### src/rtl/msi_cache_block_if.sv
// CPU request port, fill reply and snooping-bus signals of one MSI cache block.
// The slave modport is the cache's view; the master modport is whoever drives it.
interface msi_cache_block_if;
    logic       cpu_valid;
    logic       cpu_write;
    logic [2:0] cpu_address;
    logic [3:0] cpu_data;
    logic       ready;
    logic       done;
    logic [3:0] data_out;
    logic       fill_valid;
    logic [3:0] fill_data;
    logic       snoop_valid;
    logic [1:0] snoop_op;
    logic [2:0] snoop_address;
    logic       bus_read_miss;
    logic       bus_write_miss;
    logic       bus_invalidate;
    logic       bus_write_back;
    logic [2:0] bus_address;
    logic [3:0] bus_data;
    logic [1:0] line_state;
    logic [2:0] line_address;
    logic [3:0] line_data;

    modport slave (
        input  cpu_valid, cpu_write, cpu_address, cpu_data,
        input  fill_valid, fill_data,
        input  snoop_valid, snoop_op, snoop_address,
        output ready, done, data_out,
        output bus_read_miss, bus_write_miss, bus_invalidate, bus_write_back,
        output bus_address, bus_data,
        output line_state, line_address, line_data
    );

    modport master (
        output cpu_valid, cpu_write, cpu_address, cpu_data,
        output fill_valid, fill_data,
        output snoop_valid, snoop_op, snoop_address,
        input  ready, done, data_out,
        input  bus_read_miss, bus_write_miss, bus_invalidate, bus_write_back,
        input  bus_address, bus_data,
        input  line_state, line_address, line_data
    );
endinterface

### src/rtl/msi_cache_block.sv
// Single-line direct-mapped cache block with MSI snooping: line storage, CPU-side
// controller and bus-side snoop handling in one synchronous block.
module msi_cache_block (
    input  logic                     clock,
    input  logic                     reset,
    msi_cache_block_if.slave         bus
);
    localparam logic [1:0] LINE_I = 2'b00;
    localparam logic [1:0] LINE_S = 2'b01;
    localparam logic [1:0] LINE_M = 2'b10;

    localparam logic [1:0] SNOOP_RM  = 2'b01;
    localparam logic [1:0] SNOOP_WM  = 2'b10;
    localparam logic [1:0] SNOOP_INV = 2'b11;

    typedef enum logic {ST_IDLE, ST_WAIT_FILL} ctrl_state_t;
    typedef enum logic [1:0] {MSG_NONE, MSG_RM, MSG_WM, MSG_INV} msg_t;

    ctrl_state_t r_state;
    logic [1:0]  r_line_state;
    logic [2:0]  r_line_addr;
    logic [3:0]  r_line_data;
    logic        r_req_write;
    logic [2:0]  r_req_addr;
    logic [3:0]  r_req_data;
    logic        r_pend_valid;
    msg_t        r_pend_op;
    logic [2:0]  r_pend_addr;
    logic        r_done;
    logic [3:0]  r_data_out;
    logic        r_bus_rm;
    logic        r_bus_wm;
    logic        r_bus_inv;
    logic        r_bus_wb;
    logic [2:0]  r_bus_addr;
    logic [3:0]  r_bus_data;

    logic        w_ready;
    logic        w_line_valid;
    logic        w_hit;
    logic        w_accept;
    logic        w_snoop_match;
    logic        w_snoop_wb;
    logic        w_evict_wb;
    logic        w_wb_now;
    logic        w_fill;
    msg_t        w_new_msg;
    logic [2:0]  w_new_addr;
    msg_t        w_send_op;
    logic [2:0]  w_send_addr;

    // The encoding 2'b11 is never produced but is treated as invalid if it appears.
    assign w_line_valid  = (r_line_state == LINE_S) || (r_line_state == LINE_M);
    assign w_ready       = (r_state == ST_IDLE) && !bus.snoop_valid;
    assign w_accept      = bus.cpu_valid && w_ready;
    assign w_hit         = w_line_valid && (r_line_addr == bus.cpu_address);
    assign w_snoop_match = bus.snoop_valid && w_line_valid && (bus.snoop_address == r_line_addr);
    assign w_snoop_wb    = w_snoop_match && (r_line_state == LINE_M) &&
                           ((bus.snoop_op == SNOOP_RM) || (bus.snoop_op == SNOOP_WM));
    assign w_evict_wb    = w_accept && !w_hit && (r_line_state == LINE_M);
    assign w_wb_now      = w_snoop_wb || w_evict_wb;
    // A reply cannot precede the miss message it answers, so hold off while one is queued.
    assign w_fill        = (r_state == ST_WAIT_FILL) && bus.fill_valid && !r_pend_valid;

    always_comb begin
        w_new_msg  = MSG_NONE;
        w_new_addr = bus.cpu_address;
        if (w_accept) begin
            if (w_hit) begin
                if (bus.cpu_write && (r_line_state == LINE_S)) begin
                    w_new_msg  = MSG_INV;
                    w_new_addr = r_line_addr;
                end
            end else begin
                w_new_msg = bus.cpu_write ? MSG_WM : MSG_RM;
            end
        end
    end

    assign w_send_op   = r_pend_valid ? r_pend_op   : w_new_msg;
    assign w_send_addr = r_pend_valid ? r_pend_addr : w_new_addr;

    // Snoop updates are applied first so that a fill in the same cycle overrides them.
    always_ff @(posedge clock) begin
        if (reset) begin
            r_state      <= ST_IDLE;
            r_line_state <= LINE_I;
            r_line_addr  <= 3'b000;
            r_line_data  <= 4'h0;
            r_req_write  <= 1'b0;
            r_req_addr   <= 3'b000;
            r_req_data   <= 4'h0;
            r_pend_valid <= 1'b0;
            r_pend_op    <= MSG_NONE;
            r_pend_addr  <= 3'b000;
            r_done       <= 1'b0;
            r_data_out   <= 4'h0;
            r_bus_rm     <= 1'b0;
            r_bus_wm     <= 1'b0;
            r_bus_inv    <= 1'b0;
            r_bus_wb     <= 1'b0;
            r_bus_addr   <= 3'b000;
            r_bus_data   <= 4'h0;
        end else begin
            r_done     <= 1'b0;
            r_bus_rm   <= 1'b0;
            r_bus_wm   <= 1'b0;
            r_bus_inv  <= 1'b0;
            r_bus_wb   <= 1'b0;
            r_bus_addr <= 3'b000;
            r_bus_data <= 4'h0;

            if (w_snoop_match) begin
                case (bus.snoop_op)
                    SNOOP_RM:  if (r_line_state == LINE_M) r_line_state <= LINE_S;
                    SNOOP_WM:  r_line_state <= LINE_I;
                    SNOOP_INV: r_line_state <= LINE_I;
                    default:   ;
                endcase
            end

            // Write-back wins the bus; any other message waits in the one-entry queue.
            if (w_wb_now) begin
                r_bus_wb   <= 1'b1;
                r_bus_addr <= r_line_addr;
                r_bus_data <= r_line_data;
                if (w_new_msg != MSG_NONE) begin
                    r_pend_valid <= 1'b1;
                    r_pend_op    <= w_new_msg;
                    r_pend_addr  <= w_new_addr;
                end
            end else begin
                r_pend_valid <= 1'b0;
                case (w_send_op)
                    MSG_RM:  begin r_bus_rm  <= 1'b1; r_bus_addr <= w_send_addr; end
                    MSG_WM:  begin r_bus_wm  <= 1'b1; r_bus_addr <= w_send_addr; end
                    MSG_INV: begin r_bus_inv <= 1'b1; r_bus_addr <= w_send_addr; end
                    default: ;
                endcase
            end

            case (r_state)
                ST_IDLE: begin
                    if (w_accept) begin
                        if (w_hit) begin
                            r_done <= 1'b1;
                            if (bus.cpu_write) begin
                                r_line_data  <= bus.cpu_data;
                                r_line_state <= LINE_M;
                                r_data_out   <= bus.cpu_data;
                            end else begin
                                r_data_out <= r_line_data;
                            end
                        end else begin
                            r_req_write <= bus.cpu_write;
                            r_req_addr  <= bus.cpu_address;
                            r_req_data  <= bus.cpu_data;
                            r_state     <= ST_WAIT_FILL;
                        end
                    end
                end
                ST_WAIT_FILL: begin
                    if (w_fill) begin
                        r_line_addr <= r_req_addr;
                        r_done      <= 1'b1;
                        r_state     <= ST_IDLE;
                        if (r_req_write) begin
                            r_line_data  <= r_req_data;
                            r_line_state <= LINE_M;
                            r_data_out   <= r_req_data;
                        end else begin
                            r_line_data  <= bus.fill_data;
                            r_line_state <= LINE_S;
                            r_data_out   <= bus.fill_data;
                        end
                    end
                end
                default: r_state <= ST_IDLE;
            endcase
        end
    end

    assign bus.ready          = w_ready;
    assign bus.done           = r_done;
    assign bus.data_out       = r_data_out;
    assign bus.bus_read_miss  = r_bus_rm;
    assign bus.bus_write_miss = r_bus_wm;
    assign bus.bus_invalidate = r_bus_inv;
    assign bus.bus_write_back = r_bus_wb;
    assign bus.bus_address    = r_bus_addr;
    assign bus.bus_data       = r_bus_data;
    assign bus.line_state     = r_line_state;
    assign bus.line_address   = r_line_addr;
    assign bus.line_data      = r_line_data;
endmodule

### src/flat_wrapper.sv
// flat-port wrapper written by rule: the top's interface ports become plain ports
module msi_cache_block_flat 
  (clock, reset, bus_cpu_valid, bus_cpu_write, bus_cpu_address, bus_cpu_data, bus_fill_valid, bus_fill_data, bus_snoop_valid, bus_snoop_op, bus_snoop_address, bus_ready, bus_done, bus_data_out, bus_bus_read_miss, bus_bus_write_miss, bus_bus_invalidate, bus_bus_write_back, bus_bus_address, bus_bus_data, bus_line_state, bus_line_address, bus_line_data);
  msi_cache_block_if bus_i ();
  input  logic clock;
  input  logic reset;
  input wire logic [$bits(bus_i.cpu_valid)-1:0] bus_cpu_valid;
  input wire logic [$bits(bus_i.cpu_write)-1:0] bus_cpu_write;
  input wire logic [$bits(bus_i.cpu_address)-1:0] bus_cpu_address;
  input wire logic [$bits(bus_i.cpu_data)-1:0] bus_cpu_data;
  input wire logic [$bits(bus_i.fill_valid)-1:0] bus_fill_valid;
  input wire logic [$bits(bus_i.fill_data)-1:0] bus_fill_data;
  input wire logic [$bits(bus_i.snoop_valid)-1:0] bus_snoop_valid;
  input wire logic [$bits(bus_i.snoop_op)-1:0] bus_snoop_op;
  input wire logic [$bits(bus_i.snoop_address)-1:0] bus_snoop_address;
  output wire logic [$bits(bus_i.ready)-1:0] bus_ready;
  output wire logic [$bits(bus_i.done)-1:0] bus_done;
  output wire logic [$bits(bus_i.data_out)-1:0] bus_data_out;
  output wire logic [$bits(bus_i.bus_read_miss)-1:0] bus_bus_read_miss;
  output wire logic [$bits(bus_i.bus_write_miss)-1:0] bus_bus_write_miss;
  output wire logic [$bits(bus_i.bus_invalidate)-1:0] bus_bus_invalidate;
  output wire logic [$bits(bus_i.bus_write_back)-1:0] bus_bus_write_back;
  output wire logic [$bits(bus_i.bus_address)-1:0] bus_bus_address;
  output wire logic [$bits(bus_i.bus_data)-1:0] bus_bus_data;
  output wire logic [$bits(bus_i.line_state)-1:0] bus_line_state;
  output wire logic [$bits(bus_i.line_address)-1:0] bus_line_address;
  output wire logic [$bits(bus_i.line_data)-1:0] bus_line_data;
  assign bus_i.cpu_valid = bus_cpu_valid;
  assign bus_i.cpu_write = bus_cpu_write;
  assign bus_i.cpu_address = bus_cpu_address;
  assign bus_i.cpu_data = bus_cpu_data;
  assign bus_i.fill_valid = bus_fill_valid;
  assign bus_i.fill_data = bus_fill_data;
  assign bus_i.snoop_valid = bus_snoop_valid;
  assign bus_i.snoop_op = bus_snoop_op;
  assign bus_i.snoop_address = bus_snoop_address;
  assign bus_ready = bus_i.ready;
  assign bus_done = bus_i.done;
  assign bus_data_out = bus_i.data_out;
  assign bus_bus_read_miss = bus_i.bus_read_miss;
  assign bus_bus_write_miss = bus_i.bus_write_miss;
  assign bus_bus_invalidate = bus_i.bus_invalidate;
  assign bus_bus_write_back = bus_i.bus_write_back;
  assign bus_bus_address = bus_i.bus_address;
  assign bus_bus_data = bus_i.bus_data;
  assign bus_line_state = bus_i.line_state;
  assign bus_line_address = bus_i.line_address;
  assign bus_line_data = bus_i.line_data;
  msi_cache_block u_core (.clock(clock), .reset(reset), .bus(bus_i));
endmodule
### config.mk
export PLATFORM = asap7
export DESIGN_NAME = msi_cache_block_flat
export DESIGN_NICKNAME = d
export VERILOG_FILES = /design/src/rtl/msi_cache_block_if.sv /design/src/rtl/msi_cache_block.sv /design/src/flat_wrapper.sv
export SDC_FILE = /design/constraint.sdc
export NUM_CORES = 1
export LEC_CHECK = 0
export ABC_AREA = 0
export BUFFER_PORTS_ARGS = -buffer_cell BUFx4_ASAP7_75t_R
export CAP_MARGIN = 10
export CORE_MARGIN = 2
export CORE_UTILIZATION = 30
export CORNER = BC
export DETAILED_ROUTE_END_ITERATION = 10
export GPL_TIMING_DRIVEN = 0
export PLACE_DENSITY = 0.59
export RECOVER_POWER = 50
export SETUP_SLACK_MARGIN = 15.0
export SKIP_CTS_REPAIR_TIMING = 1
export SYNTH_ARGS = -nofsm -noshare
export SYNTH_HDL_FRONTEND = slang
export SYNTH_SLANG_ARGS = --single-unit
### constraint.sdc
# times in ps, capacitances in fF
create_clock -name clock -period 420 [get_ports clock]
set_input_delay 126 -clock clock [delete_from_list [all_inputs] [get_ports clock]]
set_output_delay 126 -clock clock [all_outputs]
set_load 5 [all_outputs]
==> results.cfg, run 1 <==
[status]
status = finished clean

[sta]
finalSetupViolations = 0
period_minus_slack_ps = 317
tightestPinTransition_ps = 83.4
skew_ps = 3.90
period_share = 0.755
max_freq_mhz = 3150
finalSetupTns_ps = 0
hold_viol_final = 0
worst_slew_margin_rel = 0.739
rsz0062_at_grt = no
drv_slew = 0

[critical_path]
worst-setup-path-type = in -> out
cp_cell_sequence = BUFx4 > INVx1 > AND2x2 > BUFx4
required_ps = 294
arrival_ps = 191
cpPeakStageDelay_ps = 21
cp_num_buf_inv = 3
worstSetupStartpointType = primary input
worst-path-max-fanout = 3
worst_path_max_delay_cell = BUFx4
end_kind = output port
cpMostUsedCell = BUFx4
cp_top_family = buffers and inverters

[cts]
numCtsBuffers = 5
cts_tree = built
cts.sinks = 36
clockRootBuffer = BUFx2
cts_max_level = 2
clkTransAtPathRegs_ps = 24
clk_path_buf_depth = 2
clk_latency_ps = 39

[logic_synthesis]
ys_ff_latch = 36
yosys_warnings = 1
synth_top_area_frac = 0.399
syn_avg_cell_area_um2 = 0.129
synth_flop_cell = DFFHQNx1
synth_area_leader_cell = DFFHQNx1
async_flop_share = 0
ys_types = 28
synth.top_cells.by_count = DFFHQNx1, INVx1, NAND2x1
synth_top_cells_by_area = DFFHQNx1, OA211x2, NAND2x1
synth_nets = 226
netlist_area_um2 = 26.3
synthCells = 204
ys_seq_area_frac = 0.399
synth.most_common_cell = DFFHQNx1

[power]
power_uw = 256
peakVddDrop_v = 0.00151
powerDensity_nw_per_um2 = 7680
power.leakage_nw = 21.7

[floorplan]
num_rows = 34
core_um2 = 85.3
die-area_um2 = 178
pin_count = 48
die_x_um = 13.4
start_util = 0.308
die_h_um = 13.4

[global_route]
grt_use_total = 0.0406
grt_busiest_layer = M2
grt_max_degree = 11
grt_pass1_vias = 1856
gr-usage-m2 = 0.0830
grtUsagem3 = 0.0777
m4_usage = 0.0202
grt_overflow = 0
grt_pass1_wl_um = 932

[placed_design]
dp_hpwl_um = 478
gp_congestion = 0.555
place_inst = 318
io_buffers = 46

[route]
drt_iter0_drc = 33
drt-total-wl_um = 597
drc = 0
dr_total_vias = 1947
via_per_inst = 5.97
dr.pass1.iters = 3
avgRoutedWirePerCell_um = 1.83
antenna_left = 0

[cells_and_area]
nFillCells = 458
antennaDiodeCount = 0
area_growth_pct = 27.0
utilization = 0.392
fin_cells = 326
layout-drive-gt1-share = 0.434
final_net_count = 279

[worst_hold_path]
hold_class = reg -> reg

[flow_run]
max_cap_viol_count = 0
[layer usage]
| metal | up-vias | wire (um) | share of wire |
|---|---|---|---|
| M5 | 2 | 35 | 0.059 |
| M2 | 1026 | 234 | 0.39 |
| M4 | 36 | 48 | 0.080 |
| M6 | 0 | 0 | 0 |
| M1 | 788 | - | - |
| M3 | 95 | 279 | 0.47 |
| M7 | - | 0 | 0 |
[path summary, 6_finish.rpt]
check	slack (ps)	startpoint	depth (start not counted)	end
worst max register to register	182	u_core.bus.line_state[1]	6	u_core.r_req_data[2]
worst min-delay path	46	u_core.bus.data_out[3]	2	u_core.bus.data_out[3]
worst max-delay path	103	bus_snoop_valid	4	bus_ready
worst min register to register	46	u_core.bus.data_out[3]	2	u_core.bus.data_out[3]
[per-stage QoR]
step | setup slack (ps) | hold slack (ps) | instance area (um^2)
CTS | 103 | 46.0 | 33.6
global route | 101 | 49.6 | 33.4
global placement | 103 | 45.4 | 33.0
floorplan | 140 | 43.7 | 26.3
finish | 103 | 46.1 | 33.4
detailed placement | 103 | 44.9 | 33.0
[cell type report]
type / count / area [um^2] / share of cell area
clock buffers: 8 / 0.627 / 0.0188
inverters: 34 / 1.49 / 0.0445
repair buffers: 46 / 4.69 / 0.141
flip-flops and latches: 36 / 10.5 / 0.314
well taps: 68 / 1.98 / 0.0594
multi-input cells: 120 / 13.0 / 0.389
plain buffers: 14 / 1.11 / 0.0332
[placed cells by master, fill, tap and decap left out]
| cell type | Yosys | final |
|---|---|---|
| AND3x1 | 8 | 8 |
| AO22x1 | 1 | 1 |
| BUFx4f | 0 | 1 |
| NAND2x1 | 24 | 25 |
| OR3x4 | 1 | 1 |
| AOI22x1 | 1 | 1 |
| OA21x2 | 6 | 6 |
| NOR3x1 | 2 | 2 |
| AND5x1 | 2 | 2 |
| XNOR2x2 | 3 | 3 |
| AO21x1 | 7 | 7 |
| OA211x2 | 21 | 21 |
| BUFx2 | 10 | 19 |
| AND2x2 | 8 | 8 |
| BUFx4 | 0 | 46 |
| BUFx3 | 2 | 1 |
| OR4x1 | 1 | 1 |
| XNOR2x1 | 1 | 1 |
| AOI211x1 | 2 | 2 |
| INVx1 | 34 | 34 |
| AOI21x1 | 8 | 8 |
| AO32x1 | 4 | 4 |
| NOR2x1 | 2 | 3 |
| OR3x1 | 7 | 7 |
| XOR2x2 | 5 | 5 |
| BUFx6f | 2 | 1 |
| AO221x1 | 4 | 4 |
| DFFHQNx1 | 36 | 36 |
[report_power, final]
part	switching, mW	internal (mW)
clock network	0.0432	0.0278
registers	0.00282	0.134
logic	0.0230	0.0255
[cell families after synthesis]
| kind of cell | count (synthesis) | synth area share |
|---|---|---|
| AND/OR/NAND/NOR | 57 | 0.204 |
| AO/OA/AOI/OAI | 54 | 0.239 |
| XOR/XNOR | 9 | 0.0555 |
| buffers and inverters | 48 | 0.102 |
| flip-flops | 36 | 0.399 |
[worst register-to-register path, stage delays in order, from the launching register on]
cell      delay [ps]
DFFHQNx1          57
XNOR2x1           23
OR4x1             26
BUFx2             24
NAND2x1           45
BUFx3             34
OA211x2           23
[flip-flops by register name (all words and copies together) (netlist names)]
register and cells:
u_core.bus.bus_invalidate 1, u_core.bus.data_out 4, u_core.bus.bus_write_miss 1, u_core.r_pend_addr 3, u_core.r_req_data 4, u_core.r_req_write 1, u_core.r_req_addr 3, u_core.bus.bus_data 4
u_core.bus.line_address 3, u_core.bus.line_state 2, u_core.bus.bus_write_back 1, u_core.bus.bus_address 3, u_core.r_pend_valid 1, u_core.bus.done 1, u_core.bus.bus_read_miss 1, u_core.r_pend_op 2
u_core.r_state 1
Note: power is estimated with default switching activity, not from simulation.
==> run 2, diff against run 1 <==
--- a/config.mk
+++ b/config.mk
@@ -13,7 +13,7 @@
 export CORNER = BC
 export DETAILED_ROUTE_END_ITERATION = 10
 export GPL_TIMING_DRIVEN = 0
-export PLACE_DENSITY = 0.59
+export PLACE_DENSITY = 0.61
 export RECOVER_POWER = 50
 export SETUP_SLACK_MARGIN = 15.0
 export SKIP_CTS_REPAIR_TIMING = 1
==> constraint.sdc (replaced) <==
# times in ps, capacitances in fF
create_clock -name clock -period 290 [get_ports clock]
set_input_delay 87 -clock clock [delete_from_list [all_inputs] [get_ports clock]]
set_output_delay 87 -clock clock [all_outputs]
set_load 5 [all_outputs]
==> results.cfg, run 2 (synthesis gave the netlist of run 1 again) <==
[cts]
cts_max_level = 2
cts.sinks = 36
clk_latency_ps = 38
clockRootBuffer = BUFx2
clkTransAtPathRegs_ps = 24
cts_tree = built
numCtsBuffers = 5
clk_path_buf_depth = 2

[cells_and_area]
nFillCells = 448
final_area_um2 = 33.4
layout-drive-gt1-share = 0.432
final_common_cell = BUFx4
antennaDiodeCount = 0
utilization = 0.392
seqCellArea_um2 = 10.5
final_cell_mix = BUFx4, DFFHQNx1, INVx1, NAND2x1, OA211x2
final_net_count = 279
fin_cells = 325
area_growth_pct = 27.2
multi_input_area_um2 = 13.0

[route]
drt-total-wl_um = 590
via_per_inst = 5.99
dr.pass1.iters = 3
drc = 0
dr_total_vias = 1946
avgRoutedWirePerCell_um = 1.82
antenna_left = 0
drt_iter0_drc = 43

[placed_design]
io_buffers = 46
placed_area_um2 = 33.0
dp_hpwl_um = 473
gp_congestion = 0.571
place_inst = 318

[worst_hold_path]
hold_path_depth = 2
hold_class = reg -> reg
worstHoldStart = u_core.bus.data_out[0]
hold_end = u_core.bus.data_out[0]

[global_route]
grt_overflow = 0
grt_pass1_wl_um = 937
grt_max_degree = 11
grt_pass1_vias = 1908
grt_use_total = 0.0408

[critical_path]
required_ps = 320
reg2reg_setup_slack_ps = 44
arrival_ps = 287
end_kind = flop
reg2reg_depth = 6
worst-setup-path-type = in -> reg
cp_num_buf_inv = 3
cp_top_family = buffers and inverters
cpPeakStageDelay_ps = 43
worst-path-max-fanout = 10
cpMostUsedCell = BUFx2
rr_startpoint = u_core.bus.line_state[1]
rr_endpoint = u_core.r_req_data[3]
worstSetupStartpointType = primary input
worst_path_max_delay_cell = NAND2x1
cp_cell_sequence = BUFx4 > XNOR2x2 > OR4x1 > BUFx2 > NAND2x1 > BUFx2 > OA211x2

[sta]
max_freq_mhz = 3890
hold_viol_final = 0
skew_ps = 3.17
period_minus_slack_ps = 257
drv_slew = 0
finalSetupViolations = 0
period_share = 0.886
finalSetupTns_ps = 0
tightestPinTransition_ps = 82.8
fin_hold_ws_ps = 45.6
worst_slew_margin_rel = 0.741
rsz0062_at_grt = no

[floorplan]
core_um2 = 85.3
start_util = 0.308
die_x_um = 13.4
pin_count = 48
die_h_um = 13.4
die-area_um2 = 178
num_rows = 34

[power]
powerDensity_nw_per_um2 = 11400
peakVddDrop_v = 0.00213
power.leakage_nw = 21.8

[status]
status = finished clean

[flow_run]
max_cap_viol_count = 0
## run 2: worst max-delay path by stage
stage | from | cells past startpoint | endpoint
2_1_floorplan | bus_cpu_address[2] | 6 | u_core.bus.data_out[0]
3_3_place_gp | bus_cpu_address[2] | 7 | u_core.r_req_data[0]
3_5_place_dp | bus_cpu_address[2] | 7 | u_core.r_req_data[1]
4_1_cts | bus_snoop_valid | 4 | bus_ready
5_1_grt | bus_cpu_address[2] | 7 | u_core.r_req_data[1]
6_report | bus_cpu_address[2] | 7 | u_core.r_req_data[2]
## run 2: layout make-up
type / count / area share
inverters: 34 / 0.0445
plain buffers: 14 / 0.0331
flip-flops and latches: 36 / 0.314
well taps: 68 / 0.0593
clock buffers: 7 / 0.0201
repair buffers: 46 / 0.140
multi-input cells: 120 / 0.389
## run 2: where the power goes
group | internal, mW | switching [mW] | leakage, nW
clock network | 0.0509 | 0.0623 | 0.489
logic | 0.0370 | 0.0329 | 15.4
registers | 0.194 | 0.00411 | 5.90
total | 0.282 | 0.0993 | 21.8
## run 2: per-stage QoR
step | total power, mW | setup slack, ps
5_1_grt | 0.392 | 29.9
3_5_place_dp | 0.277 | 22.6
6_report | 0.381 | 33.0
4_1_cts | 0.384 | 51.1
2_1_floorplan | 0.253 | 54.5
3_3_place_gp | 0.277 | 21.9
## run 2: per-layer routing
metal | routed length, um | global-route usage | vias to the layer above
M4 | 48 | 0.0166 | 36
M3 | 267 | 0.0762 | 125
M2 | 239 | 0.0879 | 998
M6 | 0 | 0 | 0
M5 | 35 | 0.0188 | 0
M1 | - | - | 787
M7 | 0 | 0 | -
## run 2: worst register-to-register path: cells and delay by family (launching register included)
| kind | cells | stage delay [ps] |
|---|---|---|
| simple gates | 2 | 71 |
| buf+inv | 2 | 63 |
| flops | 1 | 58 |
| compound gates | 1 | 25 |
| xor+xnor | 1 | 24 |
==> run 3, diff against run 2 <==
--- a/config.mk
+++ b/config.mk
@@ -9,11 +9,11 @@
 export BUFFER_PORTS_ARGS = -buffer_cell BUFx4_ASAP7_75t_R
 export CAP_MARGIN = 10
 export CORE_MARGIN = 2
-export CORE_UTILIZATION = 30
+export CORE_UTILIZATION = 33
 export CORNER = BC
 export DETAILED_ROUTE_END_ITERATION = 10
 export GPL_TIMING_DRIVEN = 0
-export PLACE_DENSITY = 0.61
+export PLACE_DENSITY = 0.65
 export RECOVER_POWER = 50
 export SETUP_SLACK_MARGIN = 15.0
 export SKIP_CTS_REPAIR_TIMING = 1
==> results.cfg, run 3 (synthesis gave the netlist of run 1 again) <==
[cts]
clkTransAtPathRegs_ps = 23
cts.sinks = 36
clk_path_buf_depth = 2
clockRootBuffer = BUFx2
cts_max_level = 2
clk_latency_ps = 38
cts_tree = built
numCtsBuffers = 5

[cells_and_area]
final_common_cell = BUFx4
final_net_count = 279
area_growth_pct = 26.6
layout-drive-gt1-share = 0.434
utilization = 0.435
antennaDiodeCount = 0
final_cell_mix = BUFx4, DFFHQNx1, INVx1, NAND2x1, OA211x2

[placed_design]
dp_hpwl_um = 464
gp_congestion = 0.503
io_buffers = 46
dp_slack_ps = 24.9

[sta]
finalSetupTns_ps = 0
tightestPinTransition_ps = 81.8
drv_slew = 0
period_share = 0.856
finalSetupViolations = 0
period_minus_slack_ps = 248
setup_slack_ps = 41.7
skew_ps = 3.45
hold_viol_final = 0
worst_slew_margin_rel = 0.745
rsz0062_at_grt = no
fin_hold_ws_ps = 45.6
max_freq_mhz = 4030

[status]
status = finished clean

[floorplan]
pin_count = 48
die_x_um = 12.9
core_um2 = 76.5
start_util = 0.344
die-area_um2 = 167
num_rows = 32
die_h_um = 12.9

[global_route]
grt_max_degree = 11
grt_pass1_vias = 1896
grt_use_total = 0.0431
grt_overflow = 0
grt_pass1_wl_um = 917

[flow_run]
max_cap_viol_count = 0

[worst_hold_path]
worstHoldStart = u_core.bus.data_out[1]
hold_class = reg -> reg

[power]
peakVddDrop_v = 0.00215
p_int_uw = 272
powerDensity_nw_per_um2 = 11100
power_switching_uw = 97.8
switching_share = 0.265
clockPowerShare = 0.274
power.leakage_nw = 21.7
p_seq_frac = 0.537
combinationalPowerShare = 0.190

[route]
drt-total-wl_um = 574
drc = 0
drt_iter0_drc = 55
antenna_left = 0
via_per_inst = 6.09
dr.pass1.iters = 4
dr_total_vias = 1962
dr_wl_m4_um = 65
m2_length_um = 205
dr_wl_m3_um = 261
avgRoutedWirePerCell_um = 1.78

[critical_path]
startpoint = bus_cpu_address[2]
arrival_ps = 278
worst-setup-path-type = in -> reg
required_ps = 320
worst-path-max-fanout = 10
end_kind = flop
rr_startpoint = u_core.bus.line_state[1]
worstSetupStartpointType = primary input
run 3: cell count changes in the layout (fill, tap and decap cells not counted), sizes merged:
cell / previous run / this run
BUF: 67 / 68
run 3: critical path, stage by stage:
cell and delay, ps:
BUFx4 17, XNOR2x2 25, OR4x1 25, BUFx2 24, NAND2x1 44, BUFx3 31, OA211x2 22
run 3: final timing paths:
| kind | end | slack [ps] | cells after the start |
|---|---|---|---|
| worst min-delay path | u_core.bus.data_out[1] | 46 | 2 |
| worst min register to register | u_core.bus.data_out[1] | 46 | 2 |
| worst max register to register | u_core.r_req_data[0] | 53 | 6 |
| worst max-delay path | u_core.r_req_data[0] | 42 | 7 |
run 3: routing by layer:
layer  share of wire  GRT usage  vias up
M1                 -          -      788
M2              0.36     0.0860     1018
M3              0.45     0.0822      118
M4              0.11     0.0194       38
M5             0.073     0.0240        0
M6                 0          0        0
M7                 0          0        -
run 3: cell type report:
class                           count  area (um^2)
Buffer                             14         1.12
Clock buffer                        8        0.627
Fill cell                         401         43.2
Inverter                           34         1.49
Multi-Input combinational cell    120         13.0
Sequential cell                    36         10.5
Tap cell                           64         1.87
Timing Repair Buffer               46         4.69
run 3: per-stage QoR:
stage / total power [mW] / instance area, um^2 / instances
2_1_floorplan: 0.253 / 26.3 / 204
3_3_place_gp: 0.276 / 32.8 / 314
3_5_place_dp: 0.277 / 32.8 / 314
4_1_cts: 0.373 / 33.5 / 322
5_1_grt: 0.380 / 33.3 / 322
6_report: 0.369 / 33.3 / 322
run 3: power groups by stage:
stage               Clock [mW]  Combinational, mW  Sequential, mW
finish                   0.101             0.0701           0.198
global route             0.108             0.0733           0.199
CTS                      0.103             0.0709           0.198
detailed placement           0             0.0707           0.206
global placement             0             0.0705           0.206
floorplan                    0             0.0476           0.206
